$ cat src/rtl/mcu51_ifetch.sv
// MCU51 instruction fetch: owns the PC and reads 1-3 bytes per instruction from a byte-wide ROM.
// It presents each complete instruction to the decoder over valid/ready. Redirects override any fetch.
module mcu51_ifetch #(
  parameter int                   ADDRWIDTH = 8,
  parameter logic [ADDRWIDTH-1:0] RESET_PC  = '0
) (
  input  logic                 clk,
  input  logic                 rst,
  output logic                 rom_cs_n,
  output logic [ADDRWIDTH-1:0] rom_addr,
  input  logic [7:0]           rom_data,
  output logic                 instr_valid,
  input  logic                 instr_ready,
  output logic [7:0]           instr_op,
  output logic [7:0]           instr_b1,
  output logic [7:0]           instr_b2,
  output logic [1:0]           instr_len,
  output logic [ADDRWIDTH-1:0] instr_pc,
  input  logic                 jmp_valid,
  input  logic [ADDRWIDTH-1:0] jmp_target
);

  typedef enum logic [1:0] {S_OP, S_B1, S_B2, S_OUT} state_t;

  state_t               state_q, state_d;
  logic [ADDRWIDTH-1:0] pc_q, pc_d;
  logic                 cs_n_q, cs_n_d;
  logic [7:0]           op_q, op_d, b1_q, b1_d, b2_q, b2_d;
  logic [1:0]           len_q, len_d;
  logic [ADDRWIDTH-1:0] ipc_q, ipc_d;

  function automatic logic [1:0] op_len(input logic [7:0] op);
    logic [1:0] l;
    case (op) inside
      8'h75, 8'h85, 8'hD5, [8'hB4:8'hBF]:
        l = 2'd3;
      8'h05, 8'h15, 8'h24, 8'h25, 8'h34, 8'h35, 8'h44, 8'h45, 8'h54, 8'h55,
      8'h60, 8'h70, 8'h74, [8'h76:8'h7F], 8'h80, [8'h86:8'h8F], 8'h94, 8'h95,
      [8'hA6:8'hAF], [8'hD8:8'hDF], 8'hE5, 8'hF5:
        l = 2'd2;
      default:
        l = 2'd1;
    endcase
    return l;
  endfunction

  always_comb begin
    state_d = state_q;
    pc_d    = pc_q;
    op_d    = op_q;
    b1_d    = b1_q;
    b2_d    = b2_q;
    len_d   = len_q;
    ipc_d   = ipc_q;
    case (state_q)
      S_OP: begin
        // cs_n is still high on the first cycle out of reset, so no byte is valid yet
        if (!cs_n_q) begin
          op_d    = rom_data;
          b1_d    = 8'h00;
          b2_d    = 8'h00;
          ipc_d   = pc_q;
          pc_d    = pc_q + 1'b1;
          len_d   = op_len(rom_data);
          state_d = (len_d == 2'd1) ? S_OUT : S_B1;
        end
      end
      S_B1: begin
        b1_d    = rom_data;
        pc_d    = pc_q + 1'b1;
        state_d = (len_q == 2'd3) ? S_B2 : S_OUT;
      end
      S_B2: begin
        b2_d    = rom_data;
        pc_d    = pc_q + 1'b1;
        state_d = S_OUT;
      end
      S_OUT: begin
        if (instr_ready) state_d = S_OP;
      end
      default: state_d = S_OP;
    endcase
    if (jmp_valid) begin
      pc_d    = jmp_target;
      state_d = S_OP;
    end
    cs_n_d = (state_d == S_OUT);
  end

  always_ff @(posedge clk or posedge rst) begin
    if (rst) begin
      state_q <= S_OP;
      pc_q    <= RESET_PC;
      cs_n_q  <= 1'b1;
      op_q    <= 8'h00;
      b1_q    <= 8'h00;
      b2_q    <= 8'h00;
      len_q   <= 2'd1;
      ipc_q   <= RESET_PC;
    end else begin
      state_q <= state_d;
      pc_q    <= pc_d;
      cs_n_q  <= cs_n_d;
      op_q    <= op_d;
      b1_q    <= b1_d;
      b2_q    <= b2_d;
      len_q   <= len_d;
      ipc_q   <= ipc_d;
    end
  end

  assign rom_cs_n    = cs_n_q;
  assign rom_addr    = pc_q;
  assign instr_valid = (state_q == S_OUT);
  assign instr_op    = op_q;
  assign instr_b1    = b1_q;
  assign instr_b2    = b2_q;
  assign instr_len   = len_q;
  assign instr_pc    = ipc_q;

endmodule
$ cat config.mk
export PLATFORM = ihp-sg13g2
export DESIGN_NAME = mcu51_ifetch
export DESIGN_NICKNAME = d
export VERILOG_FILES = /design/src/rtl/mcu51_ifetch.sv
export SDC_FILE = /design/constraint.sdc
export NUM_CORES = 1
export LEC_CHECK = 0
export ABC_AREA = 1
export ABC_CLOCK_PERIOD_IN_PS = 1300
export BUFFER_PORTS_ARGS = -buffer_cell sg13g2_buf_2
export CAP_MARGIN = 25
export CELL_PAD_IN_SITES_DETAIL_PLACEMENT = 1
export CELL_PAD_IN_SITES_GLOBAL_PLACEMENT = 2
export CORE_MARGIN = 30
export CORE_UTILIZATION = 33
export CTS_CLUSTER_DIAMETER = 80
export DETAILED_ROUTE_END_ITERATION = 8
export PLACE_DENSITY_LB_ADDON = 0.1
export SLEW_MARGIN = 25
export SYNTH_ARGS = -nofsm -noshare
export SYNTH_HDL_FRONTEND = slang
export SYNTH_SLANG_ARGS = --single-unit
$ cat constraint.sdc
create_clock -name clk -period 1.3 [get_ports clk]
set_input_delay 0.065 -clock clk [delete_from_list [all_inputs] [get_ports clk]]
set_output_delay 0.065 -clock clk [all_outputs]
set_load 0.03 [all_outputs]
==> results.json, run 1 <==
{
  "status": "finished, final reports clean",
  "netlist_instances": 249,
  "place_ws_ns": 0.2307,
  "required_ns": 1.42,
  "startpoint": "rom_addr[0]",
  "grt_max_degree": 9,
  "antenna_found_initial": 0,
  "drv_cap": 0,
  "synth_most_common_cell": "nand2_1",
  "cts_buffers": 9,
  "routed-via-count": 1854,
  "cts_sinks": 45,
  "clkTransAtPathRegs_ns": 0.05,
  "root_buffer": "buf_4",
  "synthFlopType": "dfrbpq_1",
  "io_buffers": 63,
  "ys_ff_latch": 45,
  "dieArea_sq_um": 28000,
  "wl_metal2_um": 5079,
  "antenna_cells": 0,
  "synth_top_cell_by_area": "dfrbpq_1",
  "holdCritPathClass": "in -> reg",
  "htreeDepth": 3,
  "tns_ns": 0,
  "ir_drop_mv": 4.373,
  "nets": 358,
  "ff2ff_path_depth": 9,
  "setup_violations": 0,
  "die_w_um": 167.3,
  "clockBufferDepth": 2,
  "synth_top_area_frac": 0.5800,
  "top_layer": "Metal3",
  "cp-start-kind": "flop",
  "wl_um": 9429,
  "final_max_slew_viol_count": 0,
  "worstMarginPinSlew_ns": 0.2503,
  "cts_resized": 0,
  "setup_ws_ns": 0.2133,
  "gr-total-overflow": 0,
  "boundaryPins": 64,
  "grtUsageTotal": 0.04682,
  "synth_commonest_cells": "66 x nand2_1, 45 x dfrbpq_1, 36 x o21ai_1, 32 x inv_1, 22 x nor2_1",
  "wl_metal4_um": 0,
  "synth_cell_type_count": 19,
  "rsz0062_at_grt": "no",
  "fin_worst_skew_ns": 0.004114,
  "core_area_sq_um": 11330,
  "drv_fanout": 0,
  "synth_comb_area_leader": "simple AND/OR/NAND/NOR gates",
  "reg2reg_from": "rom_addr[0]",
  "syn_area_sq_um": 3801,
  "synth_warnings": 1,
  "cellPowerDensity_nw_per_um2": 1144,
  "hold_depth": 3,
  "final_cells": 339,
  "synth_nets": 269,
  "crit_type": "reg -> reg",
  "drive_above_1_share": 0.2360,
  "postRouteAntennaNets": 0,
  "place_area_sq_um": 4471,
  "arrival_ns": 1.20,
  "grt_pass1_vias": 2095,
  "p_leak_nw": 404.9,
  "grt_pass1_wl_um": 14620,
  "hold_ws_ns": 0.02375,
  "syn_area_per_cell_sq_um": 15.27,
  "endpoint": "rom_addr[7]",
  "synth-simple-area-share": 0.2205,
  "clk_latency_ns": 0.23,
  "final_core_util": 0.4134,
  "hold_viol_final": 0,
  "r2r_slack_ns": 0.21,
  "ys_seq_area_frac": 0.5800,
  "timing.fmax_mhz": 920.2,
  "drc": 0,
  "post_drt_via_cell_ratio": 5.469,
  "tap_cells": 0,
  "synth_compound_area_frac": 0.1403,
  "synth-xor-area-share": 0,
  "die_h_um": 167.3,
  "p_total_mw": 5.359,
  "dp_hpwl_um": 7646,
  "fill_cells": 840,
  "synthMuxAreaShare": 0,
  "netlist_top_cells_area": "dfrbpq_1 58%, nand2_1 13%, o21ai_1 8.6%, inv_1 4.6%, nor2_1 4.2%",
  "drt_iter0_drc": 45,
  "place_congestion": 0.5094,
  "r2r_end": "rom_addr[7]",
  "max_slew_margin": 0.9002,
  "critPathCaptureType": "flop",
  "drt-wirelength-per-cell_um": 27.81,
  "path_max_fanout": 3,
  "wl_metal3_um": 4349,
  "row_count": 28,
  "dp_cells": 323,
  "design_area_sq_um": 4683,
  "start_util": 0.3355,
  "firstDrtPassIters": 2,
  "fin_crit_sh": 0.8359,
  "syn2layout_area_growth_pct": 23.20,
  "final.min_clock_period_ns": 1.087,
  "cts_tree": "done"
}
repair_timing:
action,CTS,global route
setup buffers,0,0
endpoints found under the hold margin,1,3
hold buffers,1,3
per-layer routing:
layer,vias up,global-route usage
Metal1,1018,-
Metal2,836,0.1125
Metal3,0,0.07839
Metal4,0,0
Metal5,-,0
worst max-delay path, stage by stage (launching register included):
cell and delay, ns:
dfrbpq_1 0.20, nand2_1 0.08, nor2_1 0.11, nand2_1 0.11, nor2_2 0.08, nand2_1 0.08
nor2_1 0.15, nand2_1 0.09, o21ai_1 0.05, a21oi_1 0.04
kinds of logic after synthesis:
kind of cell | count (synthesis)
DFF | 45
buffers and inverters | 39
and+or+nand+nor | 108
AOI/OAI and AO/OA | 57
final cells by class:
class | count | area, sq um | share of cell area
clock inverter | 3 | 16.33 | 0.003487
timing repair buffer | 84 | 778.4 | 0.1662
clock buffer | 9 | 130.6 | 0.02790
inverter | 33 | 181.4 | 0.03874
multi-input combinational | 165 | 1372 | 0.2929
sequential | 45 | 2205 | 0.4707
registers in the layout, indices dropped and copies added (netlist names):
register	flops
instr_b1	8
instr_len	2
instr_pc	8
instr_op	8
instr_b2	8
rom_addr	8
state_q	2
rom_cs_n	1
worst min-delay path by stage:
stage                             start           to  slack [ns]
after floorplan           jmp_target[0]  rom_addr[0]        0.17
after global placement    jmp_target[3]  rom_addr[3]        0.25
after detailed placement  jmp_target[3]  rom_addr[3]        0.25
after CTS                 jmp_target[4]  rom_addr[4]       0.005
after global routing      jmp_target[7]  rom_addr[7]       0.003
final                     jmp_target[7]  rom_addr[7]        0.02
power breakdown:
part           switching [mW]  internal (mW)
clock                   0.312          0.261
sequential              0.218           2.69
combinational            1.28          0.597
total                    1.81           3.55
placed cells by master (no fill, tap or decap), types with 2 or more instances in the layout:
cell type	Yosys	routed
a21oi_1	14	14
buf_4	0	9
nand2_1	66	66
nor3_1	5	5
dlygate4sd3_1	0	4
nand3_1	5	5
nor2_1	22	22
inv_1	32	35
nor2_2	3	3
a22oi_1	6	6
nand2b_1	2	2
buf_1	6	15
buf_2	0	64
dfrbpq_1	45	45
o21ai_1	36	36
No activity file was read; power rests on OpenSTA's default activity.
==> run 2: changes to the inputs <==
--- a/config.mk
+++ b/config.mk
@@ -5,14 +5,14 @@
 export SDC_FILE = /design/constraint.sdc
 export NUM_CORES = 1
 export LEC_CHECK = 0
-export ABC_AREA = 1
-export ABC_CLOCK_PERIOD_IN_PS = 1300
+export ABC_AREA = 0
+export ABC_CLOCK_PERIOD_IN_PS = 1100
 export BUFFER_PORTS_ARGS = -buffer_cell sg13g2_buf_2
 export CAP_MARGIN = 25
 export CELL_PAD_IN_SITES_DETAIL_PLACEMENT = 1
 export CELL_PAD_IN_SITES_GLOBAL_PLACEMENT = 2
 export CORE_MARGIN = 30
-export CORE_UTILIZATION = 33
+export CORE_UTILIZATION = 34
 export CTS_CLUSTER_DIAMETER = 80
 export DETAILED_ROUTE_END_ITERATION = 8
 export PLACE_DENSITY_LB_ADDON = 0.1
==> constraint.sdc (replaced) <==
create_clock -name clk -period 1.1 [get_ports clk]
set_input_delay 0.055 -clock clk [delete_from_list [all_inputs] [get_ports clk]]
set_output_delay 0.055 -clock clk [all_outputs]
set_load 0.03 [all_outputs]
==> run 2 against run 1 <==
Core utilization up 3.8 points. Clock power is 27% higher. Fmax up 4.3%. Critical path type unchanged. Critical path depth fell by 3. Sequential power up 10%. Register-to-register slack lost 0.16 ns. Highest routed layer unchanged.
==> results.json, run 2 <==
{
  "status": "finished, final reports clean",
  "ys_seq_area_frac": 0.5784,
  "clockBufferDepth": 2,
  "synth_most_common_cell": "dfrbpq_1",
  "swShare": 0.2987,
  "post_drt_via_cell_ratio": 5.756,
  "synth_warnings": 1,
  "critPathBufInv": 0,
  "pwr-share-clk": 0.127,
  "synth_nets": 230,
  "drt_iter0_drc": 55,
  "wl_metal2_um": 4952,
  "syn_area_per_cell_sq_um": 18.15,
  "grtUsageTotal": 0.04616,
  "final_common_cell": "buf_2",
  "root_buffer": "buf_4",
  "clk_latency_ns": 0.23,
  "drc": 0,
  "synth_top_cell_by_area": "dfrbpq_1",
  "synth_top_area_frac": 0.5784,
  "cts_buffers": 9,
  "firstDrtPassIters": 4,
  "fin_crit_sh": 0.9470,
  "setup_violations": 0,
  "design_area_sq_um": 4866,
  "intPower_mw": 4.037,
  "start_util": 0.3537,
  "cp.depth": 6,
  "critPathCaptureType": "flop",
  "clkTransAtPathRegs_ns": 0.05,
  "place_area_sq_um": 4540,
  "drv_fanout": 0,
  "synth_commonest_cells": "45 x dfrbpq_1, 24 x inv_1, 23 x nand2_1, 17 x a22oi_1, 17 x o21ai_1",
  "drt-wirelength-per-cell_um": 29.77,
  "io_buffers": 63,
  "syn_area_sq_um": 3812,
  "path_max_fanout": 7,
  "netlist_instances": 210,
  "hold_viol_final": 0,
  "crit_slowest_cell": "dfrbpq_2",
  "antenna_cells": 0,
  "wl_metal4_um": 0,
  "timing.fmax_mhz": 960.0,
  "fill_cells": 743,
  "ir_drop_mv": 9.146,
  "wl_metal3_um": 4424,
  "cp_slowest_stage_delay_ns": 0.22,
  "tap_cells": 0,
  "final_max_slew_viol_count": 0,
  "fin_worst_skew_ns": 0.008747,
  "arrival_ns": 1.15,
  "place_congestion": 0.5366,
  "drv_cap": 0,
  "dp_hpwl_um": 7481,
  "synth_cell_type_count": 28,
  "setup_ws_ns": 0.05832,
  "grt_max_degree": 9,
  "grt_pass1_wl_um": 14360,
  "core_area_sq_um": 10780,
  "htreeDepth": 3,
  "place_ws_ns": 0.01415,
  "wl_um": 9377,
  "hold_ws_ns": 0.04311,
  "required_ns": 1.20,
  "nets": 331,
  "synthFlopType": "dfrbpq_1",
  "cts_tree": "done",
  "ff2ff_path_depth": 6,
  "cts_sinks": 45,
  "gr-total-overflow": 0,
  "row_count": 27,
  "final.min_clock_period_ns": 1.042,
  "p_sw_mw": 1.719,
  "crit_family": "simple AND/OR/NAND/NOR gates",
  "worstMarginPinSlew_ns": 0.2320,
  "routed-via-count": 1813,
  "seq_area_sq_um": 2212,
  "netlist_top_cells_area": "dfrbpq_1 58%, mux2_1 6.7%, a22oi_1 4.8%, nand2_1 4.4%, o21ai_1 4.0%",
  "tns_ns": 0,
  "pwr-share-seq": 0.558,
  "die_h_um": 165.9,
  "p_leak_nw": 370.1,
  "rsz0062_at_grt": "no",
  "dieArea_sq_um": 27520,
  "hold_depth": 3,
  "antenna_found_initial": 0,
  "ys_ff_latch": 45,
  "cp_cell_sequence": "and2_2 > nor3_2 > and4_1 > nand3_1 > xor2_1 > o21ai_1",
  "max_slew_margin": 0.9075,
  "multi_input_area_sq_um": 1374,
  "drive_above_1_share": 0.2762,
  "final_cell_mix": "70 x buf_2, 41 x dfrbpq_1, 27 x inv_1, 24 x buf_1, 23 x nand2_1",
  "holdCritPathClass": "in -> reg",
  "grt_pass1_vias": 2105,
  "power_frac_comb": 0.315,
  "postRouteAntennaNets": 0,
  "boundaryPins": 64,
  "cellPowerDensity_nw_per_um2": 1183,
  "crit_type": "reg -> reg",
  "die_w_um": 165.9,
  "syn2layout_area_growth_pct": 27.65,
  "cp-start-kind": "flop",
  "r2r_slack_ns": 0.06
}
-- run 2: changes by cell type after synthesis, moves of 5 or more --
cell     delta
a21oi_1     -9
a22oi_1    +11
buf_2       +5
inv_1       -8
mux2_1     +14
nand2_1    -43
nor2_1     -12
nor4_1      +6
o21ai_1    -19
xor2_1      +5
-- run 2: final cells by class --
type | count | share of cell area
Sequential cell | 45 | 0.4545
Multi-Input combinational cell | 129 | 0.2823
Timing Repair Buffer | 102 | 0.2017
Clock buffer | 12 | 0.03132
Inverter | 24 | 0.02685
Clock inverter | 3 | 0.003356
-- run 2: worst register-to-register path, delay by kind of cell, from the launching register on --
family           cells  stage delay (ns)
XOR/XNOR             1             0.11
AO/OA/AOI/OAI        1             0.08
AND/OR/NAND/NOR      4             0.51
flip-flops           1             0.22
-- run 2: power by group through the flow --
stage / sequential, mW / clock [mW] / combinational (mW)
CTS: 3.21 / 0.755 / 1.87
floorplan: 3.68 / 0 / 0.646
detailed placement: 3.24 / 0 / 1.85
finish: 3.21 / 0.730 / 1.81
global route: 3.26 / 0.806 / 1.98
global placement: 3.24 / 0 / 1.83
-- run 2: metal layers --
metal / global-route usage / part of all wire
Metal4: 0 / 0
Metal5: 0 / 0
Metal2: 0.1064 / 0.53
Metal3: 0.08073 / 0.47
-- run 2: timing repair --
action | 4_1_cts | 5_1_grt
endpoints found under the hold margin | 9 | 0
gates resized for setup | 0 | 2
setup endpoints to repair | 1 | 14
hold buffers | 9 | 0
setup buffers | 1 | 0
pin swaps | 0 | 1
-- run 2: final timing paths --
check / start / to
worst max register to register: state_q[1] / rom_addr[7]
worst min-delay path: instr_ready / state_q[0]
max in group asynchronous: rst / rom_addr[6]
worst max-delay path: state_q[1] / rom_addr[7]
worst min register to register: instr_op[6] / instr_op[6]
min in group asynchronous: rst / instr_b1[5]
-- run 2: logic make-up after synthesis --
kind of cell,Yosys count,synth area share
multiplexers,14,0.06665
flip-flops,45,0.5784
buffers and inverters,36,0.06141
AND/OR/NAND/NOR,64,0.1480
AO/OA/AOI/OAI,43,0.1150
XOR/XNOR,8,0.03047
-- run 2: metrics by stage --
stage,util,power [mW],cells
floorplan,-,4.324,210
global placement,0.4212,5.071,290
detailed placement,0.4212,5.084,290
CTS,0.4512,5.838,315
global route,0.4515,6.052,315
finish,0.4515,5.756,315
